[config.mk]
export PLATFORM = asap7
export DESIGN_NAME = mem_bist_64x16
export DESIGN_NICKNAME = d
export VERILOG_FILES = /design/src/rtl/mem_bist_64x16.sv
export SDC_FILE = /design/constraint.sdc
export NUM_CORES = 1
export LEC_CHECK = 0
export BUFFER_PORTS_ARGS = -buffer_cell BUFx2_ASAP7_75t_R
export CAP_MARGIN = 10
export CORE_MARGIN = 1
export CORE_UTILIZATION = 45
export CORNER = TC
export DETAILED_ROUTE_END_ITERATION = 16
export PLACE_DENSITY = 0.72
export RECOVER_POWER = 25
export SYNTH_ARGS = -nofsm -noshare
export SYNTH_HDL_FRONTEND = slang
export SYNTH_SLANG_ARGS = --single-unit
[constraint.sdc]
# times in ps, capacitances in fF
create_clock -name clk_i -period 529 [get_ports clk_i]
set_input_delay 79.35 -clock clk_i [delete_from_list [all_inputs] [get_ports clk_i]]
set_output_delay 79.35 -clock clk_i [all_outputs]
set_load 5 [all_outputs]
[src/rtl/mem_bist_64x16.sv]
// March C- BIST controller for the 64x16 dual-port SRAM wrapper: port-0 march, port-1 read sweep,
// pass/fail with first-failure address and element.
module mem_bist_64x16 #(
    parameter int unsigned    DEPTH   = 64,
    parameter int unsigned    AW      = 6,
    parameter int unsigned    DW      = 16,
    parameter logic [DW-1:0]  PATTERN = 16'h0000
) (
    input  logic          clk_i,
    input  logic          rst_ni,
    input  logic          start_i,
    output logic          busy_o,
    output logic          done_o,
    output logic          pass_o,
    output logic [AW-1:0] fail_addr_o,
    output logic [2:0]    fail_elem_o,
    output logic [7:0]    err_cnt_o,
    output logic [AW-1:0] a0_o,
    output logic [DW-1:0] d0_o,
    output logic [DW-1:0] wem0_o,
    output logic          ce0_o,
    output logic          we0_o,
    input  logic [DW-1:0] q0_i,
    output logic [AW-1:0] a1_o,
    output logic [DW-1:0] d1_o,
    output logic [DW-1:0] wem1_o,
    output logic          ce1_o,
    output logic          we1_o,
    input  logic [DW-1:0] q1_i
);

    localparam logic [3:0] StIdle  = 4'd0;
    localparam logic [3:0] StM0    = 4'd1;
    localparam logic [3:0] StM1    = 4'd2;
    localparam logic [3:0] StM2    = 4'd3;
    localparam logic [3:0] StM3    = 4'd4;
    localparam logic [3:0] StM4    = 4'd5;
    localparam logic [3:0] StM5    = 4'd6;
    localparam logic [3:0] StM6    = 4'd7;
    localparam logic [3:0] StDrain = 4'd8;
    localparam logic [3:0] StFin   = 4'd9;

    localparam logic [AW-1:0] AddrLast = AW'(DEPTH - 1);

    logic [3:0]    state_q, state_d;
    logic [AW-1:0] addr_q, addr_d;
    logic          phase_q, phase_d;
    logic [DW-1:0] e_q, e_d;
    logic          v_q, v_d;
    logic [AW-1:0] af_q, af_d;
    logic [2:0]    ef_q, ef_d;
    logic [7:0]    err_cnt_q, err_cnt_d;
    logic [AW-1:0] fail_addr_q, fail_addr_d;
    logic [2:0]    fail_elem_q, fail_elem_d;
    logic          pass_q, pass_d;
    logic          done_q, done_d;

    logic          ce0, we0, ce1, rd;
    logic [DW-1:0] d0, rd_exp;
    logic          miscmp;

    // Access decode depends only on registered state and phase (phase 0 = read, 1 = write).
    always_comb begin
        ce0    = 1'b0;
        we0    = 1'b0;
        ce1    = 1'b0;
        rd     = 1'b0;
        d0     = PATTERN;
        rd_exp = PATTERN;
        case (state_q)
            StM0: begin
                ce0 = 1'b1;
                we0 = 1'b1;
            end
            StM1, StM3: begin
                ce0    = 1'b1;
                we0    = phase_q;
                rd     = ~phase_q;
                d0     = ~PATTERN;
                rd_exp = PATTERN;
            end
            StM2, StM4: begin
                ce0    = 1'b1;
                we0    = phase_q;
                rd     = ~phase_q;
                d0     = PATTERN;
                rd_exp = ~PATTERN;
            end
            StM5: begin
                ce0 = 1'b1;
                rd  = 1'b1;
            end
            StM6: begin
                ce1 = 1'b1;
                rd  = 1'b1;
            end
            default: ;
        endcase
    end

    assign miscmp = v_q && (((ef_q == 3'd6) ? q1_i : q0_i) != e_q);

    always_comb begin
        state_d     = state_q;
        addr_d      = addr_q;
        phase_d     = phase_q;
        err_cnt_d   = err_cnt_q;
        fail_addr_d = fail_addr_q;
        fail_elem_d = fail_elem_q;
        pass_d      = pass_q;
        done_d      = done_q;
        v_d         = rd;
        e_d         = rd_exp;
        af_d        = addr_q;
        ef_d        = state_q[2:0] - 3'd1;

        if (miscmp) begin
            if (err_cnt_q != 8'hFF) begin
                err_cnt_d = err_cnt_q + 8'd1;
            end
            if (err_cnt_q == 8'd0) begin
                fail_addr_d = af_q;
                fail_elem_d = ef_q;
            end
        end

        case (state_q)
            StIdle, StFin: begin
                if (start_i) begin
                    state_d     = StM0;
                    addr_d      = '0;
                    phase_d     = 1'b0;
                    err_cnt_d   = 8'd0;
                    fail_addr_d = '0;
                    fail_elem_d = 3'd0;
                    pass_d      = 1'b0;
                    done_d      = 1'b0;
                end
            end
            StM0, StM5, StM6: begin
                addr_d = addr_q + 1'b1;
                if (addr_q == AddrLast) begin
                    state_d = state_q + 4'd1;
                    addr_d  = '0;
                end
            end
            StM1, StM2: begin
                phase_d = ~phase_q;
                if (phase_q) begin
                    addr_d = addr_q + 1'b1;
                    if (addr_q == AddrLast) begin
                        state_d = state_q + 4'd1;
                        addr_d  = (state_q == StM2) ? AddrLast : '0;
                    end
                end
            end
            StM3, StM4: begin
                phase_d = ~phase_q;
                if (phase_q) begin
                    addr_d = addr_q - 1'b1;
                    if (addr_q == '0) begin
                        state_d = state_q + 4'd1;
                        addr_d  = (state_q == StM3) ? AddrLast : '0;
                    end
                end
            end
            StDrain: begin
                // The last port-1 compare lands on this edge, so judge on the next count.
                state_d = StFin;
                done_d  = 1'b1;
                pass_d  = (err_cnt_d == 8'd0);
            end
            default: state_d = StIdle;
        endcase
    end

    always_ff @(posedge clk_i or negedge rst_ni) begin
        if (!rst_ni) begin
            state_q     <= StIdle;
            addr_q      <= '0;
            phase_q     <= 1'b0;
            e_q         <= '0;
            v_q         <= 1'b0;
            af_q        <= '0;
            ef_q        <= 3'd0;
            err_cnt_q   <= 8'd0;
            fail_addr_q <= '0;
            fail_elem_q <= 3'd0;
            pass_q      <= 1'b0;
            done_q      <= 1'b0;
        end else begin
            state_q     <= state_d;
            addr_q      <= addr_d;
            phase_q     <= phase_d;
            e_q         <= e_d;
            v_q         <= v_d;
            af_q        <= af_d;
            ef_q        <= ef_d;
            err_cnt_q   <= err_cnt_d;
            fail_addr_q <= fail_addr_d;
            fail_elem_q <= fail_elem_d;
            pass_q      <= pass_d;
            done_q      <= done_d;
        end
    end

    assign busy_o      = (state_q != StIdle) && (state_q != StFin);
    assign done_o      = done_q;
    assign pass_o      = pass_q;
    assign fail_addr_o = fail_addr_q;
    assign fail_elem_o = fail_elem_q;
    assign err_cnt_o   = err_cnt_q;
    assign a0_o        = addr_q;
    assign d0_o        = d0;
    assign wem0_o      = '1;
    assign ce0_o       = ce0;
    assign we0_o       = we0;
    assign a1_o        = addr_q;
    assign d1_o        = '0;
    assign wem1_o      = '1;
    assign ce1_o       = ce1;
    assign we1_o       = 1'b0;

endmodule

# Word-level counts from Yosys, hierarchy flattened
# Index checks and enable logic that the tools add are counted.
# Widths: inputs -> output; s select.
# op_classes
n_addsub,5
n_eq_ne,18
n_mux,38
bitwise_logic,1
reduce_logical,23
# op_table
operator,count
$mux 6,12
$mux 16,3
$mux 8,4
$pmux 6 s4,1
$mux 4,5
$pmux 4 s5,1
$eq 4x3->1 const B,4
$logic_not 8->1,2
$ne 16x16->1,1
$mux 3,4
$reduce_or 2->1,6
$pmux 1 s2,5
$add 8x1->8 const B,1
$eq 4x2->1 const B,2
$eq 4x4->1 const B,2
$ne 2x2->1 const B,4
$ne 8x8->1 const B,1
$reduce_and 4->1,2
$reduce_bool 4->1,2
$add 6x1->6 const B,1
$eq 6x6->1 const B,1
$logic_not 6->1,1
$reduce_or 6->1,1
$sub 6x1->6 const B,1
other kinds (13),18
# word_totals
regBits,56
inputBits,35
output_inout_bits,100
elab_cells,97

# Longest topological paths before layout
# Gate-level depths: netlist of run 1.
# depth
ltp_word,7
mapped_depth,9
ltp_nobuf,8

# Worst setup path before layout of run 1
# No wires, ideal clock.
# synth_path
path_type,flip-flop to output port
startpoint,register state_q[2]
endpoint,output port d0_o[10]
arrival_ps,264.3
t_required_ps,449.6
setup_slack_ps,185.4
path_stages_with_launch,5
path_buffers,2
cell_sequence,DFFASRHQNx1 -> BUFx2 -> XOR2x2 -> AND3x1 -> BUFx2
# synth_via
elab_chain_len,3
word_cells_on_any_way,4
classes_between,2 x eq/ne; 1 x mux; 1 x reduce/logical
# synth_lines
item,line,rtl
"start, declared",45,"logic [3:0] state_q, state_d;"
"start signal, assigned",179,state_q <= StIdle;
"start signal, assigned",192,state_q <= state_d;
$eq 4x3->1 or $eq 4x2->1 (tied branches),70,case (state_q)
$reduce_or 2->1 *,70,
$mux 16 *,70,
"end, declared",19,"output logic [DW-1:0] d0_o,"
# Mark *: on every way between the ends. The rest lies on a longest branch, timed or not.

# Final worst setup path of run 1
# layout_path
startpoint,register state_q[2]
endpoint,output port d0_o[8]
# The elaborated chain is that of the path after synthesis.

==> metrics, run 1 <==
status completed; sequential fraction of design power 45.3%; Placer Congestion 0.5378; type of origin of the critical path flop; average size of a mapped cell 0.1231 um2; sequential cell area 15.54 um2; Die Area 144.5 um2; WL final 904 um; sequential area share after synthesis 34.40%; Worst Hold Class primary input to flop; vias 3,417; detailed-placement wirelength estimate 720.7 um; P_leak 43.55 nW; Comb power frac 21.6%; Synth top area share 34.40%; Iter 0 DRT Violations 108; Area contributors post-synth DFFASRHQNx1 (34%), BUFx2 (13%), AO21x1 (4.6%); top-level I/O count 135; area grow syn2layout 14.55%; Slew Viols, Final 0; CTS buffer count 5; vias per inst 6.375; TritonCTS clock tree built; global-route wire length before repair 1489 um; Post-Synthesis Cells 367; period utilization 76.71%; number of global-route vias before repair 3,319; core area 97.10 um2; Nets 498; worst hold slack 34.51 ps; worst skew pair latency 55 ps; post-route antenna net violation count 0; Clock power frac 33.1%; Root Buffer BUFx2; total net switching power 56.40 uW; WHS Path Cells 2; share of post-route cells with drive strength above 1 33.41%; top_reg_cell synth DFFASRHQNx1; Clock Skew 5.485 ps; Slew headroom 43.69%; DRT Pass-1 Iters 3; leading cell type in the layout, fill and taps excluded BUFx2; Post-Synthesis Cell Area 45.18 um2; Async S/R FF share, synth 100.0%; kind of critical path flop to output port; diodes inserted 0; RSZ-0062 raised after global routing no; switching part of the total 37.40%; post-route setup slack 123.2 ps; Internal 94.36 uW; hold buffers post-CTS 0; Die H 12.02 um; pre-CTS setup slack 149.3 ps; cts repair resizes 0; most frequent cells in the layout BUFx2 (90), TIEHIx1 (73), DFFASRHQNx1 (41); die width 12.02 um; Inst Count DP 528; CP max FO 16; TNS Setup 0 ps; WP data required 450 ps; final hold viol count 0; #FFs+latches synth 41; clock buffer depth 2; Starting Density 46.53%; cell accounting for the most synthesized area DFFASRHQNx1; WP data arrival 326 ps; Least-Margin Pin Slew 180.2 ps; GR Overflow Total 0; Max Clk Rate 2464 MHz; IO buf count 85; Setup Fix Bufs, Post-CTS 0; Filler cells 555; std cell rows 36; Overall Power 150.8 uW; min Tclk post-route 405.8 ps; Max-cap violations 0; R2R depth 8; largest net degree at the start of global routing 42; setup violators final 0; Crit. End Element output port; Ys Warns 1; DRC errors left 0; clock-pin slew of the registers on the worst-case setup and hold paths 37 ps; multi-input logic area 21.37 um2; Sink Count 41; PwrDens 2914 nW/um2; Worst IR Drop VDD 1.274 mV; WL/cell 1.687 um; Non-Filler Instances 536; H-tree levels 2; total track usage 7.568%; Synth cell types 40
synthesized netlist by cell type (2+ instances only):
master and n:
AO22x1 2, NAND2x1 12, AND3x1 12, AND5x1 8, BUFx6f 2, OAI22x1 3, BUFx2 81, AOI21x1 7
NOR2x1 10, AOI22x1 2, NOR3x1 10, AND2x2 14, XNOR2x2 2, BUFx3 2, AO21x1 24, AND4x1 11
OR4x1 8, OR2x2 4, AOI211x1 2, INVx1 40, OA21x2 10, OR3x1 17, OR2x6 2, OA211x2 18
XOR2x2 2, OAI21x1 8, DFFASRHQNx1 41
through the flow:
stage | util, % | cell area (um2)
6_report | 53.30 | 51.76
5_1_grt | 53.30 | 51.76
4_1_cts | 53.30 | 51.76
3_5_place_dp | 52.57 | 51.04
3_3_place_gp | 52.57 | 51.04
2_1_floorplan | - | 49.03
final cells by class:
cell class	instances	area share (%)
Multi-Input combinational cell	198	41.30
Inverter	41	3.493
Clock inverter	2	0.2817
Clock buffer	6	1.099
Sequential cell	41	30.03
Tap cell	72	4.056
Tie cell	90	7.606
Timing Repair Buffer	86	12.14
flip-flops by register name, indices dropped and copies added (netlist names):
name and flops:
a0_o 6, err_cnt_o 8, ef_q 3, done_o 1, fail_elem_o 3, af_q 6
pass_o 1, v_q 1, fail_addr_o 6, e_q 1, state_q 4, phase_q 1
cell families after synthesis:
family	synth area share [%]
AOI/OAI and AO/OA	20.30
xor gates and xnor gates	1.420
adders and majority gates	0.2904
buffers and inverters	18.10
DFF	34.40
other	0.1936
and+or+nand+nor	25.30
power by group through the flow:
| stage | Sequential (mW) | Clock, mW | Combinational, mW |
|---|---|---|---|
| after floorplan | 0.0704 | 0 | 0.0285 |
| after global placement | 0.0706 | 0 | 0.0321 |
| after detailed placement | 0.0706 | 0 | 0.0324 |
| after CTS | 0.0682 | 0.0509 | 0.0324 |
| after global routing | 0.0683 | 0.0539 | 0.0342 |
| final | 0.0683 | 0.0499 | 0.0326 |
worst max-delay path: stages, from the launching register on:
cell	delay (ps)
DFFASRHQNx1	107
XOR2x2	55
AND3x1	62
BUFx2	45
routing by layer:
layer  up-vias  wire (um)  global-route usage, %  share of wire, %
M7           -          0                      0                 0
M6           0          0                      0                 0
M5           0         67                  3.479               7.4
M4          79         95                  2.742                11
M3         259        419                  14.76                46
M2        1786        321                  16.21                36
M1        1293          -                      -                 -
final timing paths:
path / from / end / slack, ps
setup / recovery: state_q[2] / d0_o[8] / 123
hold / removal: start_i / err_cnt_o[3] / 35
setup reg to reg: state_q[1] / a0_o[3] / 153
hold reg to reg: a0_o[5] / a0_o[5] / 70
max in group asynchronous: rst_ni / e_q[14] / 438
min in group asynchronous: rst_ni / fail_addr_o[0] / 51
Power figures use the tool's default switching activity.
==> run 2, diff against run 1 <==
==> constraint.sdc (replaced) <==
# times in ps, capacitances in fF
create_clock -name clk_i -period 400 [get_ports clk_i]
set_input_delay 60 -clock clk_i [delete_from_list [all_inputs] [get_ports clk_i]]
set_output_delay 60 -clock clk_i [all_outputs]
set_load 5 [all_outputs]
==> run 2 against run 1 <==
Cell count up 0.93%; clock skew is essentially flat; via count up 0.70%; total power up 32%; first-iteration DRC count is 40% lower; setup slack worse by 92 ps; design area rose by 0.85%; global-route usage about the same; sequential power up 32%; largest cell class unchanged; largest power group unchanged.
==> metrics, run 2 (synthesized netlist as in run 1, its figures left out) <==
Starting Density 46.53% (unchanged); Crit. End Element output port; clock-pin slew of the registers on the worst-case setup and hold paths 38 ps (about the same); post-route cell area 52.20 um2 (+0.85%); Setup Fix Bufs, Post-CTS 0 (unchanged); Non-Filler Instances 541 (+0.93%); worst reg2reg endpoint a0_o[3]; WL M2 323 um (+0.62%); worst skew pair latency 55 ps (about the same); reg2reg start state_q[2]; TNS Setup 0 ps (unchanged); Worst Hold Class primary input to flop; Clock Skew 5.443 ps (-0.04199 ps); fin util 53.75% (+0.45 points); Placer Congestion 0.5529 (+2.8%); vias 3,441 (+0.70%); area grow syn2layout 15.52%; TritonCTS clock tree built; most frequent cells in the layout BUFx2 (90), TIEHIx1 (73), DFFASRHQNx1 (41); Largest register FFs 8 (unchanged); CP max FO 16 (unchanged); Iter 0 DRT Violations 65 (-40%); Die Area 144.5 um2 (unchanged); WP data arrival 309 ps (-17 ps); CP max-delay cell DFFASRHQNx1; worst hold slack 15.59 ps (-18.92 ps); Worst Min Path Start start_i; Die H 12.02 um (unchanged); DRT Pass-1 Iters 3 (unchanged); Worst IR Drop VDD 1.787 mV (+40%); type of origin of the critical path flop; placed cell area 51.48 um2 (+0.86%); CP top delay family buffers and inverters; GR Overflow Total 0 (unchanged); DRC errors left 0 (unchanged); CTS buffer count 5 (unchanged); CP peak stage delay 70 ps (-38 ps); Filler cells 567 (+2.2%); H-tree levels 2 (unchanged); leading cell type in the layout, fill and taps excluded BUFx2; Inst Count DP 533 (+0.95%); post-route setup slack 30.77 ps (-92.44 ps); P_leak 44.56 nW (+2.3%); period utilization 92.31%; cts repair resizes 0 (unchanged); clock buffer depth 2 (unchanged); Sink Count 41 (unchanged); WHS Path Cells 2 (unchanged); detailed-placement wirelength estimate 735.1 um (+2.0%); M3 WL 413 um (-1.4%); WL/cell 1.673 um (-0.81%); hold buffers post-CTS 0 (unchanged); RSZ-0062 raised after global routing no; PwrDens 3819 nW/um2 (+31%); total track usage 7.588% (+0.020 points); Overall Power 199.3 uW (+32%); Worst R2R Setup Slack 52 ps (-101 ps); Least-Margin Pin Slew 183.0 ps (+2.764 ps); R2R depth 8 (unchanged); Nets 503 (+1.0%); final hold viol count 0 (unchanged); core area 97.10 um2 (unchanged); setup violators final 0 (unchanged); Hold EP err_cnt_o[3]; min Tclk post-route 369.2 ps; WL final 905 um (+0.11%); Slew Viols, Final 0 (unchanged); Slew headroom 42.82% (-0.86 points); kind of critical path flop to output port; Max-cap violations 0 (unchanged); post-route antenna net violation count 0 (unchanged); status completed; Max Clk Rate 2708 MHz; number of global-route vias before repair 3,303 (-0.48%); share of post-route cells with drive strength above 1 34.12% (+0.71 points); die width 12.02 um (unchanged); WP buf/inv 2 (+1); largest net degree at the start of global routing 42 (unchanged); M4 Wirelength 95 um (unchanged); top-level I/O count 135 (unchanged); global-route wire length before repair 1478 um (-0.74%); diodes inserted 0 (unchanged); IO buf count 85 (unchanged); crit-path cells BUFx3, XOR2x2, AND3x1, BUFx2; std cell rows 36 (unchanged); WP data required 340 ps (-110 ps); vias per inst 6.360 (-0.23%); Root Buffer BUFx2; pre-CTS setup slack 51.32 ps (-98.02 ps)
==> run 2: cell types whose count changed in the layout (fill, tap and decap cells not counted) <==
cell   change
BUFx3      +5
==> run 2: worst max path at each step <==
stage / start / end / depth (start not counted)
finish: state_q[1] / d0_o[8] / 4
global route: state_q[1] / d0_o[4] / 4
CTS: state_q[1] / d0_o[8] / 4
detailed placement: q1_i[11] / pass_o / 10
global placement: q1_i[14] / pass_o / 10
floorplan: state_q[2] / d0_o[10] / 4
==> run 2: area by class of cell <==
| type | instances | area, um2 | area share (%) |
|---|---|---|---|
| Inverter | 41 | 1.808 | 3.464 |
| Timing Repair Buffer | 91 | 6.721 | 12.88 |
| Tie cell | 90 | 3.937 | 7.542 |
| Sequential cell | 41 | 15.54 | 29.78 |
| Clock buffer | 6 | 0.5686 | 1.089 |
| Tap cell | 72 | 2.100 | 4.022 |
| Clock inverter | 2 | 0.1458 | 0.2793 |
| Multi-Input combinational cell | 198 | 21.37 | 40.95 |
==> run 2: where the power goes <==
part / internal, mW / leakage (nW) / switching [mW] / total [mW]
logic: 0.0112 / 36.6 / 0.0318 / 0.0431
registers: 0.0883 / 7.11 / 0.00196 / 0.0903
clock network: 0.0253 / 0.801 / 0.0407 / 0.0660
==> run 2: worst register-to-register path, stage by stage (launching register included) <==
cell and delay [ps]:
DFFASRHQNx1 94, NAND2x1 50, AO21x1 27, AO21x1 18, AND2x2 37, AO21x1 39
AOI21x1 13, OA211x2 40, AOI21x1 13
==> run 2: layer usage <==
metal  GRT usage [%]  vias to the layer above  share of wire (%)
M2             16.25                     1792                 36
M7                 0                        -                  0
M5             3.928                        0                8.1
M4             2.797                       82                 10
M1                 -                     1303                  -
M6                 0                        0                  0
M3             14.45                      264                 46
==> run 3, diff against run 2 <==
--- a/config.mk
+++ b/config.mk
@@ -7,11 +7,14 @@
 export LEC_CHECK = 0
 export BUFFER_PORTS_ARGS = -buffer_cell BUFx2_ASAP7_75t_R
 export CAP_MARGIN = 10
+export CELL_PAD_IN_SITES_DETAIL_PLACEMENT = 0
+export CELL_PAD_IN_SITES_GLOBAL_PLACEMENT = 2
 export CORE_MARGIN = 1
-export CORE_UTILIZATION = 45
+export CORE_UTILIZATION = 30
 export CORNER = TC
+export CTS_CLUSTER_DIAMETER = 10
 export DETAILED_ROUTE_END_ITERATION = 16
-export PLACE_DENSITY = 0.72
+export PLACE_DENSITY = 0.79
 export RECOVER_POWER = 25
 export SYNTH_ARGS = -nofsm -noshare
 export SYNTH_HDL_FRONTEND = slang
==> run 3 against run 2 <==
Register-to-register slack better by 11 ps; fmax down 1.4%; clock power up 9.4%; sequential power barely moved; critical path type unchanged; largest cell class unchanged; highest routed layer unchanged.
==> metrics, run 3 (synthesized netlist as in run 1, its figures left out) <==
area grow syn2layout 17.17%; Least-Margin Pin Slew 191.8 ps (+8.803 ps); number of global-route vias before repair 3,358 (+1.7%); Max-cap violations 0 (unchanged); Slew Viols, Final 0 (unchanged); DRC errors left 0 (unchanged); Placer Congestion 0.5284 (-4.4%); final hold viol count 0 (unchanged); M4 Wirelength 66 um (-31%); placed cell area 52.18 um2 (+1.4%); Die H 14.27 um (+19%); status completed; R2R depth 7 (-1); period utilization 93.58% (+1.3 points); Worst R2R Setup Slack 63 ps (+11 ps); Setup Fix Bufs, Post-CTS 0 (unchanged); Sink Count 41 (unchanged); Overall Power 206.3 uW (+3.5%); H-tree levels 2 (unchanged); die width 14.27 um (+19%); Nets 505 (+0.40%); worst hold slack 17.52 ps (+1.933 ps); PwrDens 3896 nW/um2 (+2.0%); Largest register FFs 8 (unchanged); GR Overflow Total 0 (unchanged); share of post-route cells with drive strength above 1 34.26% (+0.14 points); Worst IR Drop VDD 1.339 mV (-25%); WL M2 367 um (+14%); IO buf count 85 (unchanged); leading cell type in the layout, fill and taps excluded BUFx2; Root Buffer BUFx4; Critical Path Start state_q[2]; Max Used Layer M5; RSZ-0062 raised after global routing no; detailed-placement wirelength estimate 788.5 um (+7.3%); total track usage 5.964% (-1.6 points); P_leak 45.07 nW (+1.1%); clock-pin slew of the registers on the worst-case setup and hold paths 24 ps (-14 ps); worst skew pair latency 56 ps (about the same); clock buffer depth 2 (unchanged); core area 148.3 um2 (+53%); Worst Min Path Start start_i; vias 3,493 (+1.5%); WL final 1005 um (+11%); cts repair resizes 0 (unchanged); largest net degree at the start of global routing 42 (unchanged); M3 WL 480 um (+16%); WP data arrival 314 ps (+5 ps); Slew headroom 40.07% (-2.8 points); Hold EP err_cnt_o[3]; min Tclk post-route 374.3 ps (+5.093 ps); Clock Skew 3.483 ps (-1.960 ps); Worst Hold Class primary input to flop; WP data required 340 ps (about the same); reg2reg start a0_o[1]; diodes inserted 0 (unchanged); CP max FO 16 (unchanged); post-route cell area 52.94 um2 (+1.4%); Max Clk Rate 2672 MHz (-1.4%); type of origin of the critical path flop; top-level I/O count 135 (unchanged); hold buffers post-CTS 0 (unchanged); most frequent cells in the layout BUFx2 (86), TIEHIx1 (73), DFFASRHQNx1 (41); TNS Setup 0 ps (unchanged); Starting Density 30.47% (-16 points); global-route wire length before repair 1602 um (+8.4%); post-route antenna net violation count 0 (unchanged); worst reg2reg endpoint state_q[3]; WHS Path Cells 2 (unchanged); CTS buffer count 5 (unchanged); TritonCTS clock tree built; Crit. End Element output port; WL/cell 1.795 um (+7.3%); Die Area 203.7 um2 (+41%); kind of critical path flop to output port; vias per inst 6.238 (-1.9%); setup violators final 0 (unchanged); Iter 0 DRT Violations 66 (+1.5%); DRT Pass-1 Iters 2 (-1); std cell rows 45 (+25%)
==> run 3: cell types whose count changed in the layout (fill, tap and decap cells not counted), sizes merged <==
| cell | before | now |
|---|---|---|
| INV | 43 | 41 |
| BUF | 97 | 100 |
==> run 3: worst max path at each step <==
stage / endpoint / slack (ps) / cells after the start
floorplan: d0_o[10] / 76 / 4
global placement: pass_o / 55 / 10
detailed placement: pass_o / 53 / 10
CTS: d0_o[7] / 20 / 4
global route: d0_o[2] / 11 / 4
finish: d0_o[7] / 26 / 4
==> run 3: per-layer routing <==
layer | global-route usage, % | vias to the layer above
M7 | 0 | -
M6 | 0 | 0
M5 | 3.607 | 0
M4 | 1.358 | 113
M3 | 11.70 | 250
M2 | 12.55 | 1824
M1 | - | 1306
==> run 3: critical path, stage by stage (launching register included) <==
cell and delay, ps:
DFFASRHQNx1 72, BUFx3 37, XOR2x2 41, AND3x1 62
BUFx2 45
==> run 3: final cells by class <==
cell class                      count  area [um2]
Fill cell                         807       95.34
Multi-Input combinational cell    198       21.37
Sequential cell                    41       15.54
Timing Repair Buffer               93       6.896
Tie cell                           90       3.937
Tap cell                           90       2.624
Inverter                           41       1.808
Clock buffer                        7      0.7582
==> run 3: power breakdown <==
part | leakage (nW) | switching (mW) | internal, mW
registers | 7.11 | 0.00181 | 0.0888
logic | 37.1 | 0.0322 | 0.0113
clock network | 0.904 | 0.0386 | 0.0335
total | 45.1 | 0.0726 | 0.134
==> run 3: through the flow <==
| step | instances | setup slack (ps) | utilization (%) |
|---|---|---|---|
| 4_1_cts | 560 | 20.29 | 35.70 |
| 6_report | 560 | 25.68 | 35.70 |
| 3_5_place_dp | 553 | 53.07 | 35.19 |
| 3_3_place_gp | 553 | 55.13 | 35.19 |
| 2_1_floorplan | 455 | 75.74 | - |
| 5_1_grt | 560 | 10.62 | 35.70 |
